<file path="src/rtl/output_fifo_unit_if.sv">
`default_nettype none
// ============================================================================
//  Module      : output_fifo_unit_if
//  Description : Bundles the output FIFO unit signals into one interface.
//                The CPU side is a request/acknowledge handshake. The sink
//                side is a valid/ready stream. Occupancy status is exported.
//  Ports       : master modport - CPU/sink side (drives out_req, out_data,
//                                 tx_ready)
//                slave modport  - FIFO unit side (drives out_ack, tx_valid,
//                                 tx_data, level, full, empty)
//  Revision    : 1.0  initial release
// ============================================================================
interface output_fifo_unit_if #(
    parameter int WIDTH = 16,
    parameter int DEPTH = 8
);
    localparam int LVL_W = $clog2(DEPTH) + 1;

    logic             out_req;
    logic [WIDTH-1:0] out_data;
    logic             out_ack;
    logic             tx_valid;
    logic [WIDTH-1:0] tx_data;
    logic             tx_ready;
    logic [LVL_W-1:0] level;
    logic             full;
    logic             empty;

    modport master (
        output out_req,
        output out_data,
        output tx_ready,
        input  out_ack,
        input  tx_valid,
        input  tx_data,
        input  level,
        input  full,
        input  empty
    );

    modport slave (
        input  out_req,
        input  out_data,
        input  tx_ready,
        output out_ack,
        output tx_valid,
        output tx_data,
        output level,
        output full,
        output empty
    );
endinterface
`default_nettype wire

</file>
<file path="src/rtl/output_fifo_unit.sv">
`default_nettype none
// ============================================================================
//  Module      : output_fifo_unit
//  Description : Accepts words from the CPU with a three-state handshake:
//                IDLE, then ACK, then RELEASE. Each request writes exactly
//                one word. Stored words are presented to a downstream sink
//                through a first-word-fall-through FIFO.
//  Ports       : clk   - clock. All state updates on the rising edge.
//                rst_b - asynchronous reset, active-high.
//                bus   - output_fifo_unit_if.slave:
//                        out_req/out_data/out_ack carry the CPU handshake.
//                        tx_valid/tx_data/tx_ready carry the sink stream.
//                        level/full/empty report FIFO occupancy.
//  Revision    : 1.0  initial release
// ============================================================================
module output_fifo_unit #(
    parameter int WIDTH = 16,
    parameter int DEPTH = 8
) (
    input  wire logic           clk,
    input  wire logic           rst_b,
    output_fifo_unit_if.slave   bus
);
    localparam int PTR_W = $clog2(DEPTH);
    localparam int LVL_W = $clog2(DEPTH) + 1;

    localparam logic [PTR_W-1:0] C_PTR_ONE   = PTR_W'(1);
    localparam logic [LVL_W-1:0] C_LVL_ONE   = LVL_W'(1);
    localparam logic [LVL_W-1:0] C_LVL_DEPTH = LVL_W'(DEPTH);

    typedef enum logic [1:0] {
        ST_IDLE    = 2'd0,
        ST_ACK     = 2'd1,
        ST_RELEASE = 2'd2
    } state_t;

    state_t           r_state;
    state_t           w_state_nxt;
    logic             w_write;
    logic             w_pop;
    logic             w_full;
    logic             w_empty;
    logic             r_out_ack;
    logic [PTR_W-1:0] r_wr_ptr;
    logic [PTR_W-1:0] r_rd_ptr;
    logic [LVL_W-1:0] r_level;
    logic [WIDTH-1:0] r_mem [DEPTH];

    assign w_full  = (r_level == C_LVL_DEPTH);
    assign w_empty = (r_level == '0);
    // A pop needs a visible word, so tx_ready while empty has no effect.
    assign w_pop   = !w_empty && bus.tx_ready;

    // Handshake next-state logic. A write happens only when the FSM leaves
    // IDLE. The FSM must then see out_req low before it returns to IDLE,
    // so a long request still writes only one word.
    always_comb begin
        w_state_nxt = r_state;
        w_write     = 1'b0;
        case (r_state)
            ST_IDLE: begin
                // A pop on this same edge does not unblock a full FIFO,
                // because full is evaluated before the edge.
                if (bus.out_req && !w_full) begin
                    w_write     = 1'b1;
                    w_state_nxt = ST_ACK;
                end
            end
            ST_ACK: begin
                w_state_nxt = ST_RELEASE;
            end
            ST_RELEASE: begin
                if (!bus.out_req) begin
                    w_state_nxt = ST_IDLE;
                end
            end
            default: begin
                w_state_nxt = ST_IDLE;
            end
        endcase
    end

    // out_ack comes from its own flop. It is high exactly during the
    // cycle the FSM spends in ACK.
    always_ff @(posedge clk or posedge rst_b) begin
        if (rst_b) begin
            r_state   <= ST_IDLE;
            r_out_ack <= 1'b0;
        end else begin
            r_state   <= w_state_nxt;
            r_out_ack <= w_write;
        end
    end

    // Pointers wrap naturally because DEPTH is a power of two. Level cannot
    // overflow, because writes are gated by full. It cannot underflow,
    // because pops are gated by empty.
    always_ff @(posedge clk or posedge rst_b) begin
        if (rst_b) begin
            r_wr_ptr <= '0;
            r_rd_ptr <= '0;
            r_level  <= '0;
        end else begin
            if (w_write) begin
                r_wr_ptr <= r_wr_ptr + C_PTR_ONE;
            end
            if (w_pop) begin
                r_rd_ptr <= r_rd_ptr + C_PTR_ONE;
            end
            case ({w_write, w_pop})
                2'b10:   r_level <= r_level + C_LVL_ONE;
                2'b01:   r_level <= r_level - C_LVL_ONE;
                default: r_level <= r_level;
            endcase
        end
    end

    // Storage is not reset. Pointer and level reset alone make old contents
    // unreachable.
    always_ff @(posedge clk) begin
        if (w_write) begin
            r_mem[r_wr_ptr] <= bus.out_data;
        end
    end

    assign bus.out_ack  = r_out_ack;
    assign bus.tx_valid = !w_empty;
    assign bus.tx_data  = w_empty ? '0 : r_mem[r_rd_ptr];
    assign bus.level    = r_level;
    assign bus.full     = w_full;
    assign bus.empty    = w_empty;
endmodule
`default_nettype wire

</file>
<file path="src/flat_wrapper.sv">
// flat-port wrapper written by rule: the top's interface ports become plain ports
module output_fifo_unit_flat 
#(
    parameter int WIDTH = 16,
    parameter int DEPTH = 8
)
  (clk, rst_b, bus_out_req, bus_out_data, bus_tx_ready, bus_out_ack, bus_tx_valid, bus_tx_data, bus_level, bus_full, bus_empty);
  output_fifo_unit_if #(.WIDTH(WIDTH), .DEPTH(DEPTH)) bus_i ();
  input  wire logic clk;
  input  wire logic rst_b;
  input wire logic [$bits(bus_i.out_req)-1:0] bus_out_req;
  input wire logic [$bits(bus_i.out_data)-1:0] bus_out_data;
  input wire logic [$bits(bus_i.tx_ready)-1:0] bus_tx_ready;
  output wire logic [$bits(bus_i.out_ack)-1:0] bus_out_ack;
  output wire logic [$bits(bus_i.tx_valid)-1:0] bus_tx_valid;
  output wire logic [$bits(bus_i.tx_data)-1:0] bus_tx_data;
  output wire logic [$bits(bus_i.level)-1:0] bus_level;
  output wire logic [$bits(bus_i.full)-1:0] bus_full;
  output wire logic [$bits(bus_i.empty)-1:0] bus_empty;
  assign bus_i.out_req = bus_out_req;
  assign bus_i.out_data = bus_out_data;
  assign bus_i.tx_ready = bus_tx_ready;
  assign bus_out_ack = bus_i.out_ack;
  assign bus_tx_valid = bus_i.tx_valid;
  assign bus_tx_data = bus_i.tx_data;
  assign bus_level = bus_i.level;
  assign bus_full = bus_i.full;
  assign bus_empty = bus_i.empty;
  output_fifo_unit #(.WIDTH(WIDTH), .DEPTH(DEPTH)) u_core (.clk(clk), .rst_b(rst_b), .bus(bus_i));
endmodule
</file>
<file path="config.mk">
export PLATFORM = asap7
export DESIGN_NAME = output_fifo_unit_flat
export DESIGN_NICKNAME = d
export VERILOG_FILES = /design/src/rtl/output_fifo_unit_if.sv /design/src/rtl/output_fifo_unit.sv /design/src/flat_wrapper.sv
export SDC_FILE = /design/constraint.sdc
export NUM_CORES = 1
export LEC_CHECK = 0
export ABC_AREA = 0
export BUFFER_PORTS_ARGS = -buffer_cell BUFx2_ASAP7_75t_R
export CAP_MARGIN = 5
export CORE_MARGIN = 2
export CORE_UTILIZATION = 42
export CORNER = TC
export CTS_BUF_LIST = BUFx16f_ASAP7_75t_R
export CTS_CLUSTER_DIAMETER = 5
export CTS_CLUSTER_SIZE = 10
export DETAILED_ROUTE_END_ITERATION = 8
export PLACE_DENSITY = 0.58
export SETUP_SLACK_MARGIN = 2.0
export SYNTH_ARGS = -nofsm -noshare
export SYNTH_HDL_FRONTEND = slang
export SYNTH_SLANG_ARGS = --single-unit
</file>
<file path="constraint.sdc">
# times in ps, capacitances in fF
create_clock -name clk -period 550 [get_ports clk]
set_clock_uncertainty 20 [all_clocks]
set_input_delay 55 -clock clk [delete_from_list [all_inputs] [get_ports clk]]
set_output_delay 55 -clock clk [all_outputs]
set_load 0.5 [all_outputs]
</file>
# After elaboration in Yosys (flattened, before gate mapping)
# Memory sizes are Yosys's and may differ from the RTL's.
# Index checks and enable logic that the tools add are counted.
[word_totals]
in_bits = 20
word_cells = 34
register_bits = 13
memories = 1
out_inout_bits = 24
ram_bits = 128
[classes]
reduce_logical = 8
mux = 9
add_sub_neg = 4
eq_ne = 7
[mem_list]
columns = ["memory", "words", "width", "read_ports", "rd_ports_with_merged_regs", "write_ports", "line_no", "rtl"]
rows = [
  ["u_core.r_mem", 8, 16, 1, 0, 1, "output_fifo_unit.sv:47", "logic [WIDTH-1:0] r_mem [DEPTH];"],
]
[ops]
columns = ["op", "n"]
rows = [
  ["$mux W16", 1],
  ["$pmux W4 S2", 1],
  ["$add A3 B1 Y3 const B", 2],
  ["$pmux W2 S3", 1],
  ["$add A4 B1 Y4 const B", 1],
  ["$eq A2 B1 Y1 const B", 2],
  ["$eq A2 B2 Y1 const B", 2],
  ["$eq A4 B4 Y1 const B", 1],
  ["$logic_not A4 Y1", 1],
  ["$mux W1", 4],
  ["$mux W2", 2],
  ["$sub A4 B1 Y4 const B", 1],
  ["$logic_and A1 B1 Y1", 2],
  ["$logic_not A1 Y1", 2],
  ["$logic_not A2 Y1", 1],
  ["$ne A2 B1 Y1 const B", 1],
  ["$ne A2 B2 Y1 const B", 1],
  ["$reduce_and A2 Y1", 1],
  ["$reduce_bool A2 Y1", 1],
]

# Longest topological paths before layout
# Gate-level depths: netlist (run 1).
[logic_depth]
word_depth = 7
mapped_depth = 9
depth_no_buf = 7

# Worst setup path after synthesis (run 1)
# No wires, ideal clock.
[synth_timing]
kind = "reg2reg"
start = "reg u_core.r_level[3], in the netlist u_core.bus.level[3]"
end = "reg u_core.r_level[1], in the netlist u_core.bus.level[1]"
slack_ps = 226.9
n_path_buf = 2
t_arrival_ps = 276.8
setup_time_ps = 26.3
required_time_ps = 503.7
period_less_slack_ps = 323.1
stages_incl_launch_ff = 9
path_cell_list = "DFFASRHQNx1 > BUFx3 > AND4x1 > BUFx3 > INVx2 > AND3x1 > FAx1 > OA211x2 > AOI21x1"
[synth_between]
elab_cells_between_ends = 12
cone_classes = "eq/ne (3); mux (3); reduce/logical (6)"
[synth_rtl]
columns = ["element", "line_no", "rtl"]
rows = [
  ["start: declaration", "output_fifo_unit.sv:46", "logic [LVL_W-1:0] r_level;"],
  ["start signal: assignment", "output_fifo_unit.sv:111", "2'b10: r_level <= r_level + C_LVL_ONE;"],
  ["start signal: assignment", "output_fifo_unit.sv:112", "2'b01: r_level <= r_level - C_LVL_ONE;"],
  ["start signal: assignment", "output_fifo_unit.sv:113", "default: r_level <= r_level;"],
  ["$logic_not A4 Y1 *", "output_fifo_unit.sv:50", "assign w_empty = (r_level == '0);"],
  ["via bus_empty", "flat_wrapper.sv:19", "output wire logic [$bits(bus_i.empty)-1:0] bus_empty;"],
  ["$logic_not A1 Y1 *", "output_fifo_unit.sv:52", "assign w_pop = !w_empty && bus.tx_ready;"],
  ["$logic_and A1 B1 Y1 *", "output_fifo_unit.sv:52", ""],
  ["$eq A2 B1 Y1 / $eq A2 B2 Y1 (equally long branches)", "output_fifo_unit.sv:110", "case ({w_write, w_pop})"],
  ["$pmux W4 S2 / $reduce_bool A2 Y1 (equally long branches)", "--", ""],
]
# Mark *: on every way through the listed nets, which the timed path passes. The rest lies on a longest branch.
# A chain may end at the register's enable or synchronous reset.

# Worst setup path after layout (run 1)
[layout_timing]
start = "reg u_core.r_rd_ptr[1]"
end = "out bus_tx_data[8]"
[layout_between]
elab_chain_cells = 2
[layout_lines]
columns = ["element", "line_no", "rtl"]
rows = [
  ["start: declaration", "output_fifo_unit.sv:45", "logic [PTR_W-1:0] r_rd_ptr;"],
  ["start signal: assignment", "output_fifo_unit.sv:108", "r_rd_ptr <= r_rd_ptr + C_PTR_ONE;"],
  ["$mem_v2 Z8 W16", "--", ""],
  ["$mux W16", "output_fifo_unit.sv:128", "assign bus.tx_data = w_empty ? '0 : r_mem[r_rd_ptr];"],
  ["end: declaration", "flat_wrapper.sv:16", "output wire logic [$bits(bus_i.tx_data)-1:0] bus_tx_data;"],
]
# No other way between the ends.

==> results of run 1 <==
[worst register-to-register path, stage by stage (launching register included)]
cell and delay [ps]:
DFFASRHQNx1 82, NAND3x1 67, OA211x2 113, BUFx3 64, AND3x1 31, AO21x1 17
[routing by layer]
metal | vias up | routed length [um]
M3 | 407 | 1100
M1 | 2734 | -
M7 | - | 0
M4 | 56 | 219
M5 | 0 | 56
M6 | 0 | 0
M2 | 3885 | 921
[power groups by stage]
stage	combinational, mW	clock, mW	sequential (mW)
2_1_floorplan	0.709	0	0.660
3_3_place_gp	0.794	0	0.680
3_5_place_dp	0.798	0	0.681
4_1_cts	0.804	0.395	0.673
5_1_grt	0.845	0.405	0.682
6_report	0.801	0.393	0.672
[worst max-delay path by stage]
stage,from,endpoint
2_1_floorplan,u_core.bus.level[3],u_core.bus.level[1]
5_1_grt,u_core.r_rd_ptr[1],bus_tx_data[13]
6_report,u_core.r_rd_ptr[1],bus_tx_data[8]
4_1_cts,u_core.r_rd_ptr[1],bus_tx_data[13]
3_5_place_dp,u_core.r_rd_ptr[1],bus_tx_data[13]
3_3_place_gp,u_core.r_rd_ptr[1],bus_tx_data[13]
[registers in the layout, indices dropped and copies added (netlist names)]
register and count:
u_core.bus.out_ack 1, u_core.r_wr_ptr 3, u_core.r_state 2, u_core.r_mem 128, u_core.bus.level 4, u_core.r_rd_ptr 3
[layout make-up]
cell class | count | area [sq um]
clock inverter | 13 | 1.25
timing repair buffer | 48 | 3.62
clock buffer | 19 | 6.09
inverter | 129 | 5.69
tie | 13 | 0.569
tap | 112 | 3.27
fill | 1200 | 123
multi-input combinational | 484 | 46.5
sequential | 141 | 42.3
[cell usage after synthesis, drive strengths merged]
library cell / number
AO33: 1
DFFASRHQN: 13
NAND2: 70
OA21: 3
AOI22: 1
OR3: 33
NAND3: 2
INV: 129
AOI21: 1
XNOR2: 6
OR2: 1
AND4: 3
NOR2: 37
OR5: 1
TIEHI: 1
AO22: 1
AND2: 4
AND3: 114
FA: 1
OA211: 70
BUF: 61
OAI21: 4
DFFHQN: 128
AO21: 131
[kinds of logic after synthesis]
group	after synthesis	share of synthesized area, %
compound gates	212	21.4
xor+xnor	6	0.959
fa+ha+maj	1	0.204
buf+inv	190	11.5
flops	141	42.1
other cells	1	0.0436
simple gates	265	23.8
[through the flow]
stage / instance area [sq um] / setup WS (ps)
5_1_grt: 109 / 17.7
3_3_place_gp: 102 / 105
2_1_floorplan: 101 / 227
4_1_cts: 109 / 33.3
6_report: 109 / 33.7
3_5_place_dp: 102 / 102
[what timing repair did]
action,4_1_cts,5_1_grt
hold buffers,1,0
gates resized for setup,0,0
endpoints found under the hold margin,13,0
==> qor.csv, run 1 <==
stage,metric,value,unit
outcome,status,completed,
yosys,synth_top_area_share,37.2,%
grt,grt_pass1_wl,3530,um
yosys,yosysWarnings,1,
cells_and_area,finalNetCount,855,
routing,vias,7082,
cells_and_area,area_growth,8.90,%
clock_tree,postCtsSetupRepairBufs,0,
worst_setup_path,worstPathMaxFanout,34,
grt,track_usage,7.27,%
floorplan,rows,56,
cells_and_area,final_common_cell,DFFHQNx1,
sta,rsz0062_at_grt,false,
power,switching_power,0.638,mW
flow_run,drv_cap,0,
power,clkPwrFrac,21.1,%
cells_and_area,drive_gt1_share,25.1,%
worst_hold_path,hold_end,u_core.r_mem[3][2],
power,power_leakage,89.1,nW
placed_design,gp_routability_congestion,0.543,
worst_hold_path,hold_path_depth,2,
yosys,synth_cells,816,
yosys,ys_seq_area_share,42.1,%
power,power_density,17100,nW/um^2
power,total_power,1.87,mW
worst_setup_path,cp_cell_sequence,BUFx3 > INVx1 > OA211x2 > OR3x1 > AND3x1 > BUFx2,
worst_setup_path,timing.rr.end,u_core.r_mem[6][5],
floorplan,die-area,378,sq um
routing,first_pass_iters,4,
yosys,syn_area_per_cell,0.123,sq um
yosys,yosysTopAreaCell,DFFHQNx1,
worst_setup_path,critPathTopFamily,buffers and inverters,
yosys,ys_ff_latch,141,
yosys,syn-cell-area,100,sq um
worst_setup_path,path_class,reg2out,
sta,min_period,516,ps
sta,hold_viol_final,0,
routing,wire_per_inst,2.40,um
clock_tree,cts_sinks,141,
sta,slew_headroom,22.2,%
grt,grt_busiest_layer,M2,
routing,wl,2300,um
sta,setup_viol,0,
yosys,synth.area.top_cells,"DFFHQNx1, AND3x1, AO21x1, OA211x2, NAND2x1",
routing,postRouteAntennaNets,0,
grt,grt.m2_usage,16.6,%
sta,worst_pin_slew,249,ps
cells_and_area,antenna-diode-count,0,
cells_and_area,stdcell_count,959,
placed_design,port_buffers,43,
floorplan,die-height,19.5,um
worst_setup_path,worstPathArrival,441,ps
worst_setup_path,end_kind,output port,
worst_hold_path,min-delay-start,bus_out_data[2],
power,peakVddDrop,5.43,mV
worst_setup_path,ff2ff_path_depth,5,
worst_setup_path,cp-start-kind,flip-flop,
clock_tree,cts_inserted_buffers,17,
worst_setup_path,max_stage_delay,107,ps
sta,fmax,1940,MHz
sta,fin_crit_sh,93.9,%
routing,drt-initial-drc-count,190,
routing,viasPerCell,7.38,
placed_design,dp_hpwl,1330,um
sta,finalMaxSlewViolations,0,
worst_hold_path,hp-class,in2reg,
worst_setup_path,worstSetupPathDepth,6,
cells_and_area,finish.utilization,46.9,%
clock_tree,cts.reportedPaths.clkPinSlew,13,ps
power,p_comb_share,42.9,%
clock_tree,insertion_delay,63,ps
floorplan,io_pins,44,
grt,m3_usage,14.4,%
clock_tree,clock_tree.root_cell,BUFx16f,
worst_setup_path,crit_slowest_cell,INVx1,
power,p_int,1.23,mW
worst_setup_path,path_buf_inv,3,
sta,tns,0,ps
sta,timing.hold.ws,5.02,ps
yosys,synth.distinct_cells,34,
worst_setup_path,required,475,ps
clock_tree,cts.htree.levels,4,
power,seqPwrFrac,36.0,%
floorplan,dieWidth,19.5,um
cells_and_area,mostFrequentLayoutCells,"DFFHQNx1, INVx1, AND3x1",
floorplan,coreArea,233,sq um
worst_setup_path,worst-r2r-setup-slack,137,ps
clock_tree,cts_buffer_depth,2,
placed_design,dp_cells,926,
grt,grt-ovfl-total,0,
routing,route.detailed.drc,0,
grt,m4_usage,2.69,%
grt,grt_pass1_vias,6527,
power,swShare,34.2,%
worst_setup_path,regToRegStartpoint,u_core.bus.level[2],
floorplan,start_util,43.1,%
clock_tree,cts_tree,done,
grt,grt_max_degree,131,
Note: power is estimated with default switching activity, not from simulation.
==> run 2: changes to the inputs <==
--- a/config.mk
+++ b/config.mk
@@ -6,8 +6,8 @@
 export NUM_CORES = 1
 export LEC_CHECK = 0
 export ABC_AREA = 0
-export BUFFER_PORTS_ARGS = -buffer_cell BUFx2_ASAP7_75t_R
 export CAP_MARGIN = 5
+export CORE_ASPECT_RATIO = 1.25
 export CORE_MARGIN = 2
 export CORE_UTILIZATION = 42
 export CORNER = TC
@@ -15,7 +15,8 @@
 export CTS_CLUSTER_DIAMETER = 5
 export CTS_CLUSTER_SIZE = 10
 export DETAILED_ROUTE_END_ITERATION = 8
-export PLACE_DENSITY = 0.58
+export DONT_BUFFER_PORTS = 1
+export PLACE_DENSITY = 0.56
 export SETUP_SLACK_MARGIN = 2.0
 export SYNTH_ARGS = -nofsm -noshare
 export SYNTH_HDL_FRONTEND = slang
==> run 2 against run 1 <==
Compared with the run above:
- clock power down 2%
- die area up 0.20%
- sequential cell count stayed put
- design area shrank 1.5%
- worst setup slack gained 60 ps
- count of clock-buffer cells in the layout is the same
==> qor.csv, run 2 (synthesis results as in run 1) <==
stage,metric,value,unit
outcome,status,completed,
worst_hold_path,hold_end,u_core.r_rd_ptr[0],
worst_hold_path,min-delay-start,bus_tx_ready,
cells_and_area,stdcell_count,950,
cells_and_area,mostFrequentLayoutCells,"INVx1, DFFHQNx1, AND3x1",
sta,tns,0,ps
sta,fmax,2190,MHz
sta,hold_viol_final,0,
sta,min_period,456,ps
grt,track_usage,7.07,%
worst_setup_path,regToRegStartpoint,u_core.bus.level[2],
placed_design,dp_cells,897,
power,peakVddDrop,5.20,mV
clock_tree,cts_inserted_buffers,17,
routing,first_pass_iters,4,
routing,viasPerCell,7.16,
worst_setup_path,cp_cell_sequence,BUFx10 > OA211x2 > OR3x1 > AND3x1,
routing,wire_per_inst,2.35,um
grt,grt-ovfl-total,0,
worst_setup_path,end_kind,output port,
sta,finalMaxSlewViolations,0,
grt,grt_pass1_vias,6306,
worst_setup_path,critPathLaunch,u_core.r_rd_ptr[0],
power,clkPwrFrac,21.2,%
cells_and_area,drive_gt1_share,22.8,%
worst_setup_path,worstPathMaxFanout,128,
worst_setup_path,required,475,ps
power,seqPwrFrac,36.8,%
routing,vias,6799,
worst_hold_path,hp-class,in2reg,
cells_and_area,filler_cell_count,1224,
clock_tree,insertion_delay,60,ps
power,power_density,16800,nW/um^2
sta,worst_pin_slew,250,ps
clock_tree,cts_buffer_depth,2,
power,p_comb_share,42.0,%
worst_setup_path,critPathTopFamily,compound AO/OA/AOI/OAI gates,
flow_run,drv_cap,0,
worst_setup_path,timing.rr.end,u_core.r_mem[7][7],
grt,grt_max_degree,129,
worst_setup_path,worst-r2r-setup-slack,129,ps
routing,wl,2240,um
floorplan,dieWidth,17.8,um
floorplan,die-height,21.3,um
routing,route.detailed.drc,0,
worst_setup_path,cp-start-kind,flip-flop,
power,swShare,34.2,%
floorplan,die-area,379,sq um
worst_setup_path,ff2ff_path_depth,4,
floorplan,coreArea,233,sq um
sta,rsz0062_at_grt,false,
cells_and_area,area_growth,7.31,%
power,power_leakage,87.1,nW
cells_and_area,top_register,u_core.r_mem,
sta,setup_viol,0,
power,p_int,1.19,mW
placed_design,dp_hpwl,1330,um
floorplan,start_util,43.0,%
grt,grt_pass1_wl,3390,um
sta,slew_headroom,21.9,%
worst_setup_path,path_class,reg2out,
worst_setup_path,crit_slowest_cell,OA211x2,
clock_tree,cts.reportedPaths.clkPinSlew,12,ps
floorplan,io_pins,44,
routing,postRouteAntennaNets,0,
cells_and_area,finalNetCount,832,
routing,drt-initial-drc-count,186,
worst_setup_path,worstPathArrival,381,ps
clock_tree,cts_sinks,141,
cells_and_area,largest_register_ffs,128,
clock_tree,cts.htree.levels,4,
clock_tree,cts_tree,done,
worst_setup_path,max_stage_delay,76,ps
cells_and_area,antenna-diode-count,0,
clock_tree,postCtsSetupRepairBufs,0,
placed_design,port_buffers,0,
clock_tree,clock_tree.root_cell,BUFx16f,
power,switching_power,0.619,mW
worst_hold_path,hold_path_depth,3,
floorplan,rows,63,
sta,fin_crit_sh,82.9,%
worst_setup_path,path_buf_inv,1,
placed_design,gp_routability_congestion,0.548,
-- run 2: timing repair --
| item | in CTS | in global routing |
|---|---|---|
| endpoints found under the hold margin | 145 | 0 |
| hold buffers | 21 | 0 |
| gates resized for setup | 0 | 0 |
-- run 2: tightest hold or removal path, cell delays in order --
cell,delay [ps]
INVx1,13
OAI21x1,10
AND2x2,19
-- run 2: layout make-up --
type	count	area (sq um)	share of cell area (%)
clock buffers	19	6.09	5.66
flip-flops and latches	141	42.3	39.3
tie cells	13	0.569	0.528
clock inverters	13	0.875	0.813
repair buffers	25	2.00	1.86
multi-input cells	484	46.5	43.2
inverters	129	5.69	5.28
well taps	126	3.67	3.41
-- run 2: how the worst max path moves through the flow --
stage                                to  slack, ps  cells after the start
global route            bus_tx_data[13]        104                      4
CTS                     bus_tx_data[14]        116                      4
global placement     u_core.r_mem[7][7]        153                      4
floorplan           u_core.bus.level[1]        227                      8
detailed placement  u_core.r_mem[7][11]        139                      4
finish                   bus_tx_data[6]         94                      4
-- run 2: per-layer routing --
layer	GRT usage, %	wire, um	vias up
M7	0	0	-
M6	0	0	0
M5	1.79	38	0
M4	2.64	207	41
M3	14.4	1100	348
M2	15.5	896	3722
M1	-	-	2688
-- run 2: power by group through the flow --
stage	combinational, mW	clock (mW)	sequential, mW
2_1_floorplan	0.709	0	0.660
3_3_place_gp	0.747	0	0.672
3_5_place_dp	0.753	0	0.674
4_1_cts	0.764	0.386	0.666
5_1_grt	0.804	0.396	0.674
6_report	0.761	0.384	0.665
-- run 2: stage by stage --
step                hold slack (ps)  setup slack, ps  utilization [%]  power, mW  area, sq um
floorplan                      40.6              227                -       1.37          101
detailed placement             44.0              139             42.5       1.43         99.1
finish                         3.64             94.2             46.1       1.81          108
CTS                            2.67              116             46.1       1.82          108
global placement               44.1              153             42.5       1.42         99.1
global route                   1.17              104             46.1       1.87          108
